==> src/rtl/queen_board_buffer.sv <==
// ---------------------------------------------------------------------------
// queen_board_buffer
//
// Double-buffered snapshot of an N-queens board, sitting between the queen
// solver (writer) and the VGA renderer (reader).
//
// The solver fills the hidden bank one row at a time. The renderer reads the
// visible bank with no clock latency. The banks swap only on a frame_start
// pulse that arrives after a full solution is written, so the display never
// shows a half-written board. The block also counts committed solutions.
//
// Optional feature (compile-time macro CLEAR_ON_COMMIT_EN):
//   defined     - at every swap the bank that becomes the new write bank is
//                 cleared, so every solution starts from an empty board.
//   not defined - the new write bank keeps the board from two commits ago.
//
// Ports
//   clk          in   1     system / pixel clock
//   reset        in   1     asynchronous, active-low reset
//   n            in   IDXW  board size (rows beyond MAXN are clipped)
//   wr_valid     in   1     solver offers {wr_row, wr_col, wr_last}
//   wr_ready     out  1     buffer can accept a row write
//   wr_row       in   IDXW  row index, 0-based
//   wr_col       in   IDXW  queen column, 1-based, 0 = empty row
//   wr_last      in   1     this beat is the final row of a solution
//   frame_start  in   1     frame-boundary pulse from the VGA timing
//   row_query    in   IDXW  display row index
//   row_result   out  IDXW  visible-bank entry for row_query (combinational)
//   result       out  CNTW  number of committed solutions (saturating)
//   commit       out  1     one-cycle pulse in the cycle after a bank swap
// ---------------------------------------------------------------------------
module queen_board_buffer #(
    parameter int MAXN = 16,
    parameter int IDXW = 5,
    parameter int CNTW = 32
) (
    input  logic            clk,
    input  logic            reset,
    input  logic [IDXW-1:0] n,
    input  logic            wr_valid,
    output logic            wr_ready,
    input  logic [IDXW-1:0] wr_row,
    input  logic [IDXW-1:0] wr_col,
    input  logic            wr_last,
    input  logic            frame_start,
    input  logic [IDXW-1:0] row_query,
    output logic [IDXW-1:0] row_result,
    output logic [CNTW-1:0] result,
    output logic            commit
);

    localparam int AW = (MAXN > 1) ? $clog2(MAXN) : 1;
    // One extra bit so MAXN itself is representable in the row comparison.
    localparam logic [IDXW:0] MAXN_W = (IDXW + 1)'(MAXN);

    typedef enum logic [0:0] {
        FILL    = 1'b0,
        PENDING = 1'b1
    } state_t;

    state_t          state_q, state_d;
    logic            disp_q, disp_d;
    logic [IDXW-1:0] n_q;
    logic [CNTW-1:0] result_q, result_d;
    logic            commit_q, commit_d;
    logic [IDXW-1:0] bank_q [0:1][0:MAXN-1];
    logic [IDXW-1:0] bank_d [0:1][0:MAXN-1];

    logic            wr_bank_s;
    logic            n_change_s;
    logic            wr_fire_s;
    logic            row_ok_s;
    logic            query_ok_s;

    assign wr_bank_s  = ~disp_q;
    assign n_change_s = (n_q != n);
    assign wr_ready   = (state_q == FILL);
    assign wr_fire_s  = wr_valid & wr_ready;
    // Comparing against n_q is equivalent to n here: whenever they differ the
    // n-change clear takes over and the write is dropped anyway.
    assign row_ok_s   = ({1'b0, wr_row} < MAXN_W) && (wr_row < n_q);
    assign query_ok_s = ({1'b0, row_query} < MAXN_W);

    assign row_result = query_ok_s ? bank_q[disp_q][row_query[AW-1:0]] : {IDXW{1'b0}};
    assign result     = result_q;
    assign commit     = commit_q;

    // Next-state logic: n-change clear has priority over writes and swaps.
    always_comb begin
        bank_d   = bank_q;
        state_d  = state_q;
        disp_d   = disp_q;
        result_d = result_q;
        commit_d = 1'b0;

        if (n_change_s) begin
            for (int i = 0; i < MAXN; i++) begin
                bank_d[wr_bank_s][i] = {IDXW{1'b0}};
            end
            result_d = {CNTW{1'b0}};
            state_d  = FILL;
        end else begin
            case (state_q)
                FILL: begin
                    if (wr_fire_s) begin
                        if (row_ok_s) begin
                            bank_d[wr_bank_s][wr_row[AW-1:0]] = wr_col;
                        end else begin
                            bank_d = bank_q;
                        end
                        if (wr_last) begin
                            state_d = PENDING;
                        end else begin
                            state_d = FILL;
                        end
                    end else begin
                        state_d = FILL;
                    end
                end
                PENDING: begin
                    if (frame_start) begin
                        disp_d   = ~disp_q;
                        commit_d = 1'b1;
                        state_d  = FILL;
                        if (result_q != {CNTW{1'b1}}) begin
                            result_d = result_q + {{(CNTW-1){1'b0}}, 1'b1};
                        end else begin
                            result_d = result_q;
                        end
`ifdef CLEAR_ON_COMMIT_EN
                        // The currently visible bank becomes the next write bank.
                        for (int i = 0; i < MAXN; i++) begin
                            bank_d[disp_q][i] = {IDXW{1'b0}};
                        end
`else
                        bank_d = bank_q;
`endif
                    end else begin
                        state_d = PENDING;
                    end
                end
                default: begin
                    state_d = FILL;
                end
            endcase
        end
    end

    // State, bank storage and output registers.
    always_ff @(posedge clk or negedge reset) begin
        if (!reset) begin
            state_q  <= FILL;
            disp_q   <= 1'b0;
            n_q      <= {IDXW{1'b0}};
            result_q <= {CNTW{1'b0}};
            commit_q <= 1'b0;
            for (int b = 0; b < 2; b++) begin
                for (int i = 0; i < MAXN; i++) begin
                    bank_q[b][i] <= {IDXW{1'b0}};
                end
            end
        end else begin
            state_q  <= state_d;
            disp_q   <= disp_d;
            n_q      <= n;
            result_q <= result_d;
            commit_q <= commit_d;
            bank_q   <= bank_d;
        end
    end

endmodule

==> config.mk <==
export PLATFORM = ihp-sg13g2
export DESIGN_NAME = queen_board_buffer
export DESIGN_NICKNAME = d
export VERILOG_FILES = /design/src/rtl/queen_board_buffer.sv
export SDC_FILE = /design/constraint.sdc
export NUM_CORES = 1
export LEC_CHECK = 0
export ABC_AREA = 1
export BUFFER_PORTS_ARGS = -buffer_cell sg13g2_buf_2
export CAP_MARGIN = 20
export CORE_MARGIN = 20
export CORE_UTILIZATION = 60
export CTS_CLUSTER_DIAMETER = 80
export DETAILED_ROUTE_END_ITERATION = 10
export PLACE_DENSITY = 0.81
export SETUP_SLACK_MARGIN = 0.15
export SLEW_MARGIN = 20
export SYNTH_ARGS = -nofsm -noshare
export SYNTH_HDL_FRONTEND = slang
export SYNTH_SLANG_ARGS = --single-unit
==> constraint.sdc <==
create_clock -name clk -period 6.55 [get_ports clk]
set_clock_uncertainty 0.15 [all_clocks]
set_input_delay 0.655 -clock clk [delete_from_list [all_inputs] [get_ports clk]]
set_output_delay 0.655 -clock clk [all_outputs]
set_load 0.005 [all_outputs]
==> results.tsv, run 1 <==
metric	value	unit
outcome	complete, but fails checks	
violated checks	fanout limit	
post-synthesis share of cell area spent on xor and xnor gates	0.404	%
latest clock arrival within the worst-skew pair	0.38	ns
number of buffers inserted during clock tree synthesis	49	
Hold Buf Count CTS	0	
leakage power	824	nW
fraction of final layout cells with drive strength greater than 1	9.20	%
DRC marker count from the first detailed-route iteration	880	
hold crit path type	reg -> reg	
Congestion Overflow GR	0	
Yosys warning count	1	
area leader, netlist	dfrbpq_1	
Die Area	0.0527	mm^2
period utilisation layout	51.6	%
Hold Fails Final Rpt	0	
Placement Rows	49	
Tmin final	3.38	ns
share of synthesized area occupied by flip-flops and latches	45.5	%
Final #Nets	1704	
total standard cell area after synthesis	0.0215	mm^2
area of the multi-input gates	0.0103	mm^2
Max Buffers Root-to-Sink	3	
number of nets produced by synthesis	1535	
max-fanout violation count	1	
# diodes	0	
final setup fails	0	
endpoint type of the worst setup path	flip-flop	
post-detailed-route via-to-cell ratio	6.93	
end-of-flow core utilization	68.3	%
mux cell area share after synthesis	3.03	%
detailed-router iteration count before antenna repair	5	
flip-flop and latch area	0.00980	mm^2
Relative slew margins	75.0	%
vias	11700	
worst endpoint required time	6.66	ns
placer congestion estimate	0.527	
peak supply drop	3230	uV
transition time of the tightest slew-check pin	0.626	ns
Resize count post-CTS	0	
basic-gate share of the synthesized area counting and, or, nand and nor cells	30.3	%
H-tree levels	5	
wire length after detailed routing	47.3	mm
instance count of the mapped netlist	1510	
max-capacitance violation count	0	
average wire length per cell after detail routing	28.1	um
count of different cell masters after synthesis	25	
growth of design area from synthesis to finish	11.1	%
clock tree root buffer cell	buf_8	
gr usage total	11.9	%
fillers	1697	
# clock sinks	200	
Synth Area per Inst	14.3	um^2
TritonCTS clock tree	done	
chip width	229	um
crit path launch type	flip-flop	
commonest cells after routing, fill and taps aside	nand2_1, nand3_1, dfrbpq_1	
number of I/O pins	64	
tap cell count	0	
dominant cells by area after synthesis	dfrbpq_1, nand3_1, nand2_1	
Initial Util	61.5	%
Synth top area share	45.5	%
height of the die	229	um
power density over cell area	141	mW/mm^2
startpoint-to-endpoint class of the critical path	reg -> reg	
fin. max-slew vios	0	
synthesized-area fraction occupied by ao, oa, aoi and oai cells	13.9	%
setup repair after global routing missed its margin	false	
antenna violations before repair	0	
CORE AREA	0.0350	mm^2
vias in the first global route	11300	
largest driver fanout on the critical path	8	
Post-DP HPWL	35.9	mm
Routed Antenna Nets	0	
largest net degree at the start of global routing	17	
number of buffers inserted by port buffering	63	
clock slew at the register clock pins of the worst setup and hold paths	0.03	ns
number of synthesized register bits	200	
global-route wire length before repair	74.1	mm
most common library cell in the layout ignoring fill and taps	nand2_1	
total DRC errors in the routed layout	0	
Setup Fix Bufs, Post-CTS	0	
top_reg_cell synth	dfrbpq_1	
dominant combinational cell family by area after synthesis	simple AND/OR/NAND/NOR gates	
highest clock rate	0.296	GHz
final setup TNS	0	ns
endpoint arrival time on the critical path	3.49	ns
where the power goes:
part | internal, W | total [W] | switching (W)
Combinational | 0.000162 | 0.000370 | 0.000208
Sequential | 0.00186 | 0.00191 | 0.0000505
Clock | 0.000729 | 0.00111 | 0.000376
Total | 0.00275 | 0.00338 | 0.000634
worst max-delay path: stages, from the launching register on:
cell	delay, ns
dfrbpq_1	0.24
nand3_1	0.15
nor3_2	0.15
nand4_1	0.21
nor3_2	0.18
nand4_1	0.20
nor3_2	0.16
nand4_1	0.18
nor3_2	0.16
nand4_1	0.23
nor3_2	0.16
nand4_1	0.38
nand2_2	0.21
buf_1	0.20
buf_1	0.19
nand2_1	0.09
nand2_1	0.04
flip-flops by register name, summed over array words and instances (netlist names):
register / flops
bank_q: 160
commit: 1
result: 32
n_q: 5
disp_q: 1
state_q: 1
cell type report:
cell class,count,area share [%]
multi-input cells,1099,42.9
flip-flops and latches,200,40.9
repair buffers,228,7.39
clock buffers,49,6.28
inverters,101,2.30
clock inverters,8,0.182
layer usage:
| layer | track usage (%) | up-vias | wire length, um | share of wire (%) |
|---|---|---|---|---|
| Metal1 | - | 5699 | - | - |
| Metal3 | 19.2 | 553 | 21400 | 45 |
| Metal5 | 0 | - | 108 | 0.23 |
| Metal4 | 0.386 | 16 | 3330 | 7.0 |
| Metal2 | 29.2 | 5416 | 22400 | 47 |
synth_stat cells (all sizes together) (10+ instances only):
master  count
nor3       62
a21oi      88
nand3     221
o21ai      46
a21o       41
dfrbpq    200
inv       101
mux2       36
a221oi     87
nor2      184
buf       110
nand2     306
nand4      10
stage by stage:
stage                     total power (W)  std cells  area (um^2)  setup WS, ns  hold slack, ns
after floorplan                   0.00217       1510        21500          4.20           0.117
after global placement            0.00227       1628        22400          3.41           0.131
after detailed placement          0.00228       1628        22400          3.26           0.132
after CTS                         0.00338       1685        23900          3.25           0.148
after global routing              0.00348       1685        23900          2.91           0.164
final                             0.00338       1685        23900          3.17           0.149
final timing paths:
| check | start | end | slack [ns] | cells after the start |
|---|---|---|---|---|
| setup reg to reg | result[0]$_DFFE_PN0P_ | result[10]$_DFFE_PN0P_ | 3.17 | 16 |
| hold reg to reg | bank_q[128]$_DFFE_PN0P_ | bank_q[128]$_DFFE_PN0P_ | 0.15 | 2 |
| setup / recovery | result[0]$_DFFE_PN0P_ | result[10]$_DFFE_PN0P_ | 3.17 | 16 |
| min in group asynchronous | reset | result[24]$_DFFE_PN0P_ | 0.34 | 1 |
| max in group asynchronous | reset | bank_q[4]$_DFFE_PN0P_ | 4.39 | 7 |
| hold / removal | bank_q[128]$_DFFE_PN0P_ | bank_q[128]$_DFFE_PN0P_ | 0.15 | 2 |
kinds of logic (layout without fill, tap and decap cells):
logic type / after synthesis / after routing
xor+xnor: 6 / 6
simple gates: 795 / 795
flops: 200 / 200
buf+inv: 211 / 386
compound gates: 262 / 262
mux: 36 / 36
Note: power is estimated with default switching activity, not from simulation.
==> run 2, diff against run 1 <==
clock period = 3.4 ns   (was 6.55 ns; I/O delays follow)
==> run 2 against run 1 <==
  * The run still ends with fanout limit unresolved
  * Clock power grew 92%
  * Non-clock buffer count grew 20
  * Die area is the same
  * Utilization grew 0.62 points
  * Clock-buffer cell count is the same
  * Fmax grew 12%
  * Via count grew 0.82%
  * Power grew 93%
  * Combinational power grew 96%
  * Critical endpoint is now result[11]$_DFFE_PN0P_
  * Critical path depth grew 1
==> results.tsv, run 2 (synthesis results as in run 1) <==
metric	value	unit	change
outcome	complete, but fails checks		unchanged
violated checks	fanout limit		unchanged
most common library cell in the layout ignoring fill and taps	nand2_1		unchanged
Relative slew margins	78.0	%	was 75.0%
placer congestion estimate	0.525		was 0.527
max-fanout violation count	1		unchanged
leakage power	811	nW	was 824 nW
number of I/O pins	64		unchanged
fin. max-slew vios	0		unchanged
vias	11800		was 11.7k
Top delay family on crit path	simple AND/OR/NAND/NOR gates		unchanged
worst-path cell chain	nand3_1 -> nor3_2 -> nand4_1 -> buf_2 -> nor3_2 -> nand4_1 -> nor3_2 -> nand4_1 -> nor3_2 -> nand4_1 -> nor3_2 -> nand4_1 -> nand2_2 -> buf_1 -> buf_1 -> nand2_1 -> nand2_2		was nand3_1 -> nor3_2 -> nand4_1 -> nor3_2 -> nand4_1 -> nor3_2 -> nand4_1 -> nor3_2 -> nand4_1 -> nor3_2 -> nand4_1 -> nand2_2 -> buf_1 -> buf_1 -> nand2_1 -> nand2_1
power density over cell area	270	mW/mm^2	was 141 mW/mm^2
period utilisation layout	88.6	%	was 51.6%
number of buffers inserted during clock tree synthesis	49		unchanged
cell type of the slowest stage on the worst timing path	nand4_1		unchanged
total DRC errors in the routed layout	0		unchanged
fraction of final layout cells with drive strength greater than 1	9.38	%	was 9.20%
detailed-router iteration count before antenna repair	4		was 5
delay of the slowest cell on the worst path	0.25	ns	was 0.38 ns
number of buffers inserted by port buffering	63		unchanged
crit path launch type	flip-flop		unchanged
worst endpoint required time	3.50	ns	was 6.66 ns
Congestion Overflow GR	0		unchanged
fillers	1686		was 1697
Initial Util	61.5	%	unchanged
Hold Fails Final Rpt	0		unchanged
final setup fails	0		unchanged
most flop-heavy register	bank_q		unchanged
Die Area	0.0527	mm^2	unchanged
hold crit path type	in -> async		was reg -> reg
peak supply drop	10100	uV	was 3230 uV
Tmin final	3.01	ns	was 3.38 ns
origin of the critical flop-to-flop path	result[1]$_DFFE_PN0P_		was result[0]$_DFFE_PN0P_
routed wire length on Metal4	3.30	mm	was 3.33 mm
clock slew at the register clock pins of the worst setup and hold paths	0.03	ns	about the same
highest clock rate	0.332	GHz	was 0.296 GHz
startpoint-to-endpoint class of the critical path	reg -> reg		unchanged
Hold Slack	0.0619	ns	was 0.149 ns
largest driver fanout on the critical path	8		unchanged
Final #Nets	1724		was 1704
wire length on Metal2	23.0	mm	was 22.4 mm
Post-DP HPWL	36.0	mm	was 35.9 mm
# diodes	0		unchanged
area of the multi-input gates	0.0103	mm^2	unchanged
CP bufs+invs	3		was 2
chip width	229	um	unchanged
height of the die	229	um	unchanged
transition time of the tightest slew-check pin	0.552	ns	was 0.626 ns
growth of design area from synthesis to finish	12.2	%	was 11.1%
endpoint arrival time on the critical path	3.12	ns	was 3.49 ns
flip-flop and latch area	0.00980	mm^2	unchanged
worst r2r dst	result[11]$_DFFE_PN0P_		was result[10]$_DFFE_PN0P_
latest clock arrival within the worst-skew pair	0.38	ns	about the same
clock tree root buffer cell	buf_8		unchanged
commonest cells after routing, fill and taps aside	nand2_1, nand3_1, dfrbpq_1		unchanged
overall power after layout	0.00653	W	was 0.00338 W
Max Buffers Root-to-Sink	3		unchanged
CORE AREA	0.0350	mm^2	unchanged
antenna violations before repair	0		unchanged
endpoint type of the worst setup path	flip-flop		unchanged
average wire length per cell after detail routing	28.0	um	was 28.1 um
setup repair after global routing missed its margin	false		unchanged
worst-case register-to-register setup slack	0.39	ns	was 3.17 ns
tap cell count	0		unchanged
final setup TNS	0	ns	unchanged
H-tree levels	5		unchanged
R2R cell count	17		was 16
routed wire length on Metal3	21.5	mm	was 21.4 mm
max-capacitance violation count	0		unchanged
Routed Antenna Nets	0		unchanged
Resize count post-CTS	0		unchanged
flip-flop count of the largest register, all copies and words added	160		unchanged
TritonCTS clock tree	done		unchanged
gr usage total	12.1	%	was 11.9%
vias in the first global route	11500		was 11.3k
# clock sinks	200		unchanged
Placement Rows	49		unchanged
post-detailed-route via-to-cell ratio	6.91		was 6.93
global-route wire length before repair	75.3	mm	was 74.1 mm
wire length after detailed routing	47.8	mm	was 47.3 mm
DRC marker count from the first detailed-route iteration	956		was 880
largest net degree at the start of global routing	17		unchanged
## run 2: metal layers
layer / vias up / share of wire, % / GRT usage (%)
Metal2: 5485 / 48 / 29.5
Metal1: 5721 / - / -
Metal5: - / 0.12 / 0
Metal4: 8 / 6.9 / 0.537
Metal3: 566 / 45 / 19.4
## run 2: final cells by class
class                      instances  area share, %
inverter                         101           2.28
sequential                       200           40.6
multi-input combinational       1099           42.5
clock buffer                      49           6.23
timing repair buffer             248           8.23
clock inverter                     8          0.180
## run 2: timing repair
item | in CTS | in global routing
setup endpoints to repair | 0 | 8
setup buffers | 0 | 8
hold buffers | 7 | 0
endpoints found under the hold margin | 6 | 0
## run 2: how the worst max path moves through the flow
stage	from	cells past startpoint	to
floorplan	result[0]$_DFFE_PN0P_	15	result[28]$_DFFE_PN0P_
global placement	result[0]$_DFFE_PN0P_	15	result[25]$_DFFE_PN0P_
detailed placement	result[0]$_DFFE_PN0P_	16	result[11]$_DFFE_PN0P_
CTS	result[0]$_DFFE_PN0P_	16	result[11]$_DFFE_PN0P_
global route	result[1]$_DFFE_PN0P_	17	result[11]$_DFFE_PN0P_
finish	result[1]$_DFFE_PN0P_	17	result[11]$_DFFE_PN0P_
## run 2: power by group
| group | total [W] | internal (W) | switching [W] |
|---|---|---|---|
| Sequential | 0.00367 | 0.00358 | 0.0000951 |
| Combinational | 0.000727 | 0.000317 | 0.000409 |
| Clock | 0.00213 | 0.00140 | 0.000729 |
## run 2: stage by stage
stage	setup slack, ns	cells	area [um^2]	util, %
final	0.387	1705	24200	69.0
after global routing	0.112	1705	24200	69.0
after CTS	0.425	1697	24100	68.8
after detailed placement	0.449	1633	22400	64.0
after global placement	0.655	1632	22400	64.0
after floorplan	1.05	1510	21500	-
==> run 3, diff against run 2 <==
CORE_UTILIZATION = 50   (was 60)
PLACE_DENSITY = 0.69   (was 0.81)
SKIP_LAST_GASP = 1   (was not set)
==> run 3 against run 2 <==
  * The flow still finishes with violations (fanout limit)
  * Non-clock buffer count shrank 7
  * Sequential share of layout area up 0.098 points
  * Register-to-register slack improved by 0.14 ns
  * Power rose by 0.18%
  * Design area down 0.24%
  * First-iteration DRC count is 25% lower
  * Critical path depth fell by 2
  * Die area up 16%
  * Global-route usage down 1.6 points
  * Clock power barely moved
  * Setup slack better by 0.14 ns
  * Largest power group unchanged
==> results.tsv, run 3 (synthesis results as in run 1) <==
metric	value	unit	change
number of buffers inserted by port buffering	63		unchanged
gr usage total	10.5	%	was 12.1%
Post-DP HPWL	37.4	mm	was 36.0 mm
transition time of the tightest slew-check pin	0.703	ns	was 0.552 ns
# diodes	0		unchanged
DRC marker count from the first detailed-route iteration	713		was 956
Initial Util	50.9	%	was 61.5%
Critical path origin	result[0]$_DFFE_PN0P_		was result[1]$_DFFE_PN0P_
latest clock arrival within the worst-skew pair	0.37	ns	was 0.38 ns
wire length after detailed routing	48.8	mm	was 47.8 mm
setup repair after global routing missed its margin	false		unchanged
peak supply drop	4890	uV	was 10100 uV
growth of design area from synthesis to finish	11.9	%	was 12.2%
vias	11400		was 11.8k
worst-path cell chain	nand3_1 -> nor3_2 -> nand4_1 -> nor3_2 -> nand4_1 -> nor3_2 -> nand4_1 -> nor3_2 -> nand4_1 -> nor3_2 -> nand4_1 -> nand2_2 -> buf_1 -> nand2_1 -> nand2_2		was nand3_1 -> nor3_2 -> nand4_1 -> buf_2 -> nor3_2 -> nand4_1 -> nor3_2 -> nand4_1 -> nor3_2 -> nand4_1 -> nor3_2 -> nand4_1 -> nand2_2 -> buf_1 -> buf_1 -> nand2_1 -> nand2_2
flip-flop count of the largest register, all copies and words added	160		unchanged
Max Buffers Root-to-Sink	3		unchanged
CORE AREA	0.0423	mm^2	was 0.0350 mm^2
Placement Rows	54		was 49
largest driver fanout on the critical path	8		unchanged
detailed-router iteration count before antenna repair	5		was 4
most flop-heavy register	bank_q		unchanged
delay of the slowest cell on the worst path	0.24	ns	was 0.25 ns
H-tree levels	5		unchanged
antenna violations before repair	0		unchanged
power density over cell area	272	mW/mm^2	was 270 mW/mm^2
fin. max-slew vios	0		unchanged
period utilisation layout	84.6	%	was 88.6%
average wire length per cell after detail routing	28.7	um	was 28.0 um
post-detailed-route via-to-cell ratio	6.71		was 6.91
endpoint arrival time on the critical path	2.98	ns	was 3.12 ns
cell type of the slowest stage on the worst timing path	buf_1		was nand4_1
highest clock rate	0.348	GHz	was 0.332 GHz
final setup TNS	0	ns	unchanged
hold crit path type	in -> reg		was in -> async
Hold Fails Final Rpt	0		unchanged
worst endpoint required time	3.50	ns	about the same
vias in the first global route	11500		about the same
origin of the critical flop-to-flop path	result[0]$_DFFE_PN0P_		was result[1]$_DFFE_PN0P_
startpoint-to-endpoint class of the critical path	reg -> reg		unchanged
Min-Delay Path Depth	3		
clock slew at the register clock pins of the worst setup and hold paths	0.03	ns	about the same
number of I/O pins	64		unchanged
Routed Antenna Nets	0		unchanged
TritonCTS clock tree	done		unchanged
Tmin final	2.88	ns	was 3.01 ns
R2R cell count	15		was 17
number of buffers inserted during clock tree synthesis	49		unchanged
startpoint of the worst hold path	wr_col[4]		
chip width	248	um	was 229 um
global-route wire length before repair	76.4	mm	was 75.3 mm
commonest cells after routing, fill and taps aside	nand2_1, nand3_1, dfrbpq_1		unchanged
outcome	complete, but fails checks		unchanged
clock tree root buffer cell	buf_8		unchanged
Die Area	0.0613	mm^2	was 0.0527 mm^2
Relative slew margins	72.0	%	was 78.0%
Setup Fix Bufs, Post-CTS	0		unchanged
height of the die	248	um	was 229 um
largest net degree at the start of global routing	17		unchanged
endpoint type of the worst setup path	flip-flop		unchanged
placer congestion estimate	0.533		was 0.525
max-capacitance violation count	0		unchanged
most common library cell in the layout ignoring fill and taps	nand2_1		unchanged
Hold Buf Count CTS	7		unchanged
fraction of final layout cells with drive strength greater than 1	9.19	%	was 9.38%
total DRC errors in the routed layout	0		unchanged
crit path launch type	flip-flop		unchanged
violated checks	fanout limit		unchanged
Congestion Overflow GR	0		unchanged
Hold Slack	0.0553	ns	was 0.0619 ns
tap cell count	0		unchanged
# clock sinks	200		unchanged
Final #Nets	1717		was 1724
fillers	2348		was 1686
max-fanout violation count	1		unchanged
final setup fails	0		unchanged
Resize count post-CTS	0		unchanged
leakage power	1250	nW	was 811 nW
## run 3: cell types whose count changed in the layout (fill, tap and decap cells not counted)
cell	change
buf_2	-4
buf_1	-3
## run 3: metrics by stage
stage          area [um^2]  std cells  worst slack (ns)  total power [W]  utilization [%]
6_report             24100       1698             0.523          0.00654             56.9
5_1_grt              24100       1698             0.211          0.00675             56.9
4_1_cts              24100       1698             0.555          0.00654             56.9
3_5_place_dp         22400       1634             0.578          0.00441             53.0
3_3_place_gp         22400       1634             0.656          0.00439             53.0
2_1_floorplan        21500       1510              1.05          0.00417                -
## run 3: critical path: cells and delay by family, from the launching register on
family / cells / cell delay, ns
flops: 1 / 0.23
simple gates: 14 / 2.15
buf+inv: 1 / 0.24
## run 3: layout make-up
cell class / count / area, um^2 / area share [%]
Clock buffer: 49 / 1500 / 6.24
Clock inverter: 8 / 43.5 / 0.181
Timing Repair Buffer: 241 / 1930 / 8.00
Inverter: 101 / 550 / 2.28
Multi-Input combinational cell: 1099 / 10300 / 42.6
Sequential cell: 200 / 9800 / 40.7
## run 3: path summary, 6_finish.rpt
path                                                end  slack [ns]
worst max-delay path             result[16]$_DFFE_PN0P_        0.52
worst min-delay path            bank_q[134]$_DFFE_PN0P_        0.06
worst max register to register   result[16]$_DFFE_PN0P_        0.52
worst min register to register  bank_q[144]$_DFFE_PN0P_        0.14
max in group asynchronous        bank_q[96]$_DFFE_PN0P_        2.04
min in group asynchronous       bank_q[146]$_DFFE_PN0P_        0.23
## run 3: routing by layer
| layer | up-vias | wire [um] | GRT usage [%] |
|---|---|---|---|
| Metal2 | 5308 | 23500 | 24.5 |
| Metal4 | 16 | 2140 | 0.235 |
| Metal1 | 5714 | - | - |
| Metal5 | - | 206 | 0 |
| Metal3 | 361 | 23000 | 17.9 |
## run 3: power breakdown
group	internal, W	switching (W)	total [W]
combinational	0.000317	0.000405	0.000722
sequential	0.00358	0.0000946	0.00367
clock	0.00140	0.000746	0.00215
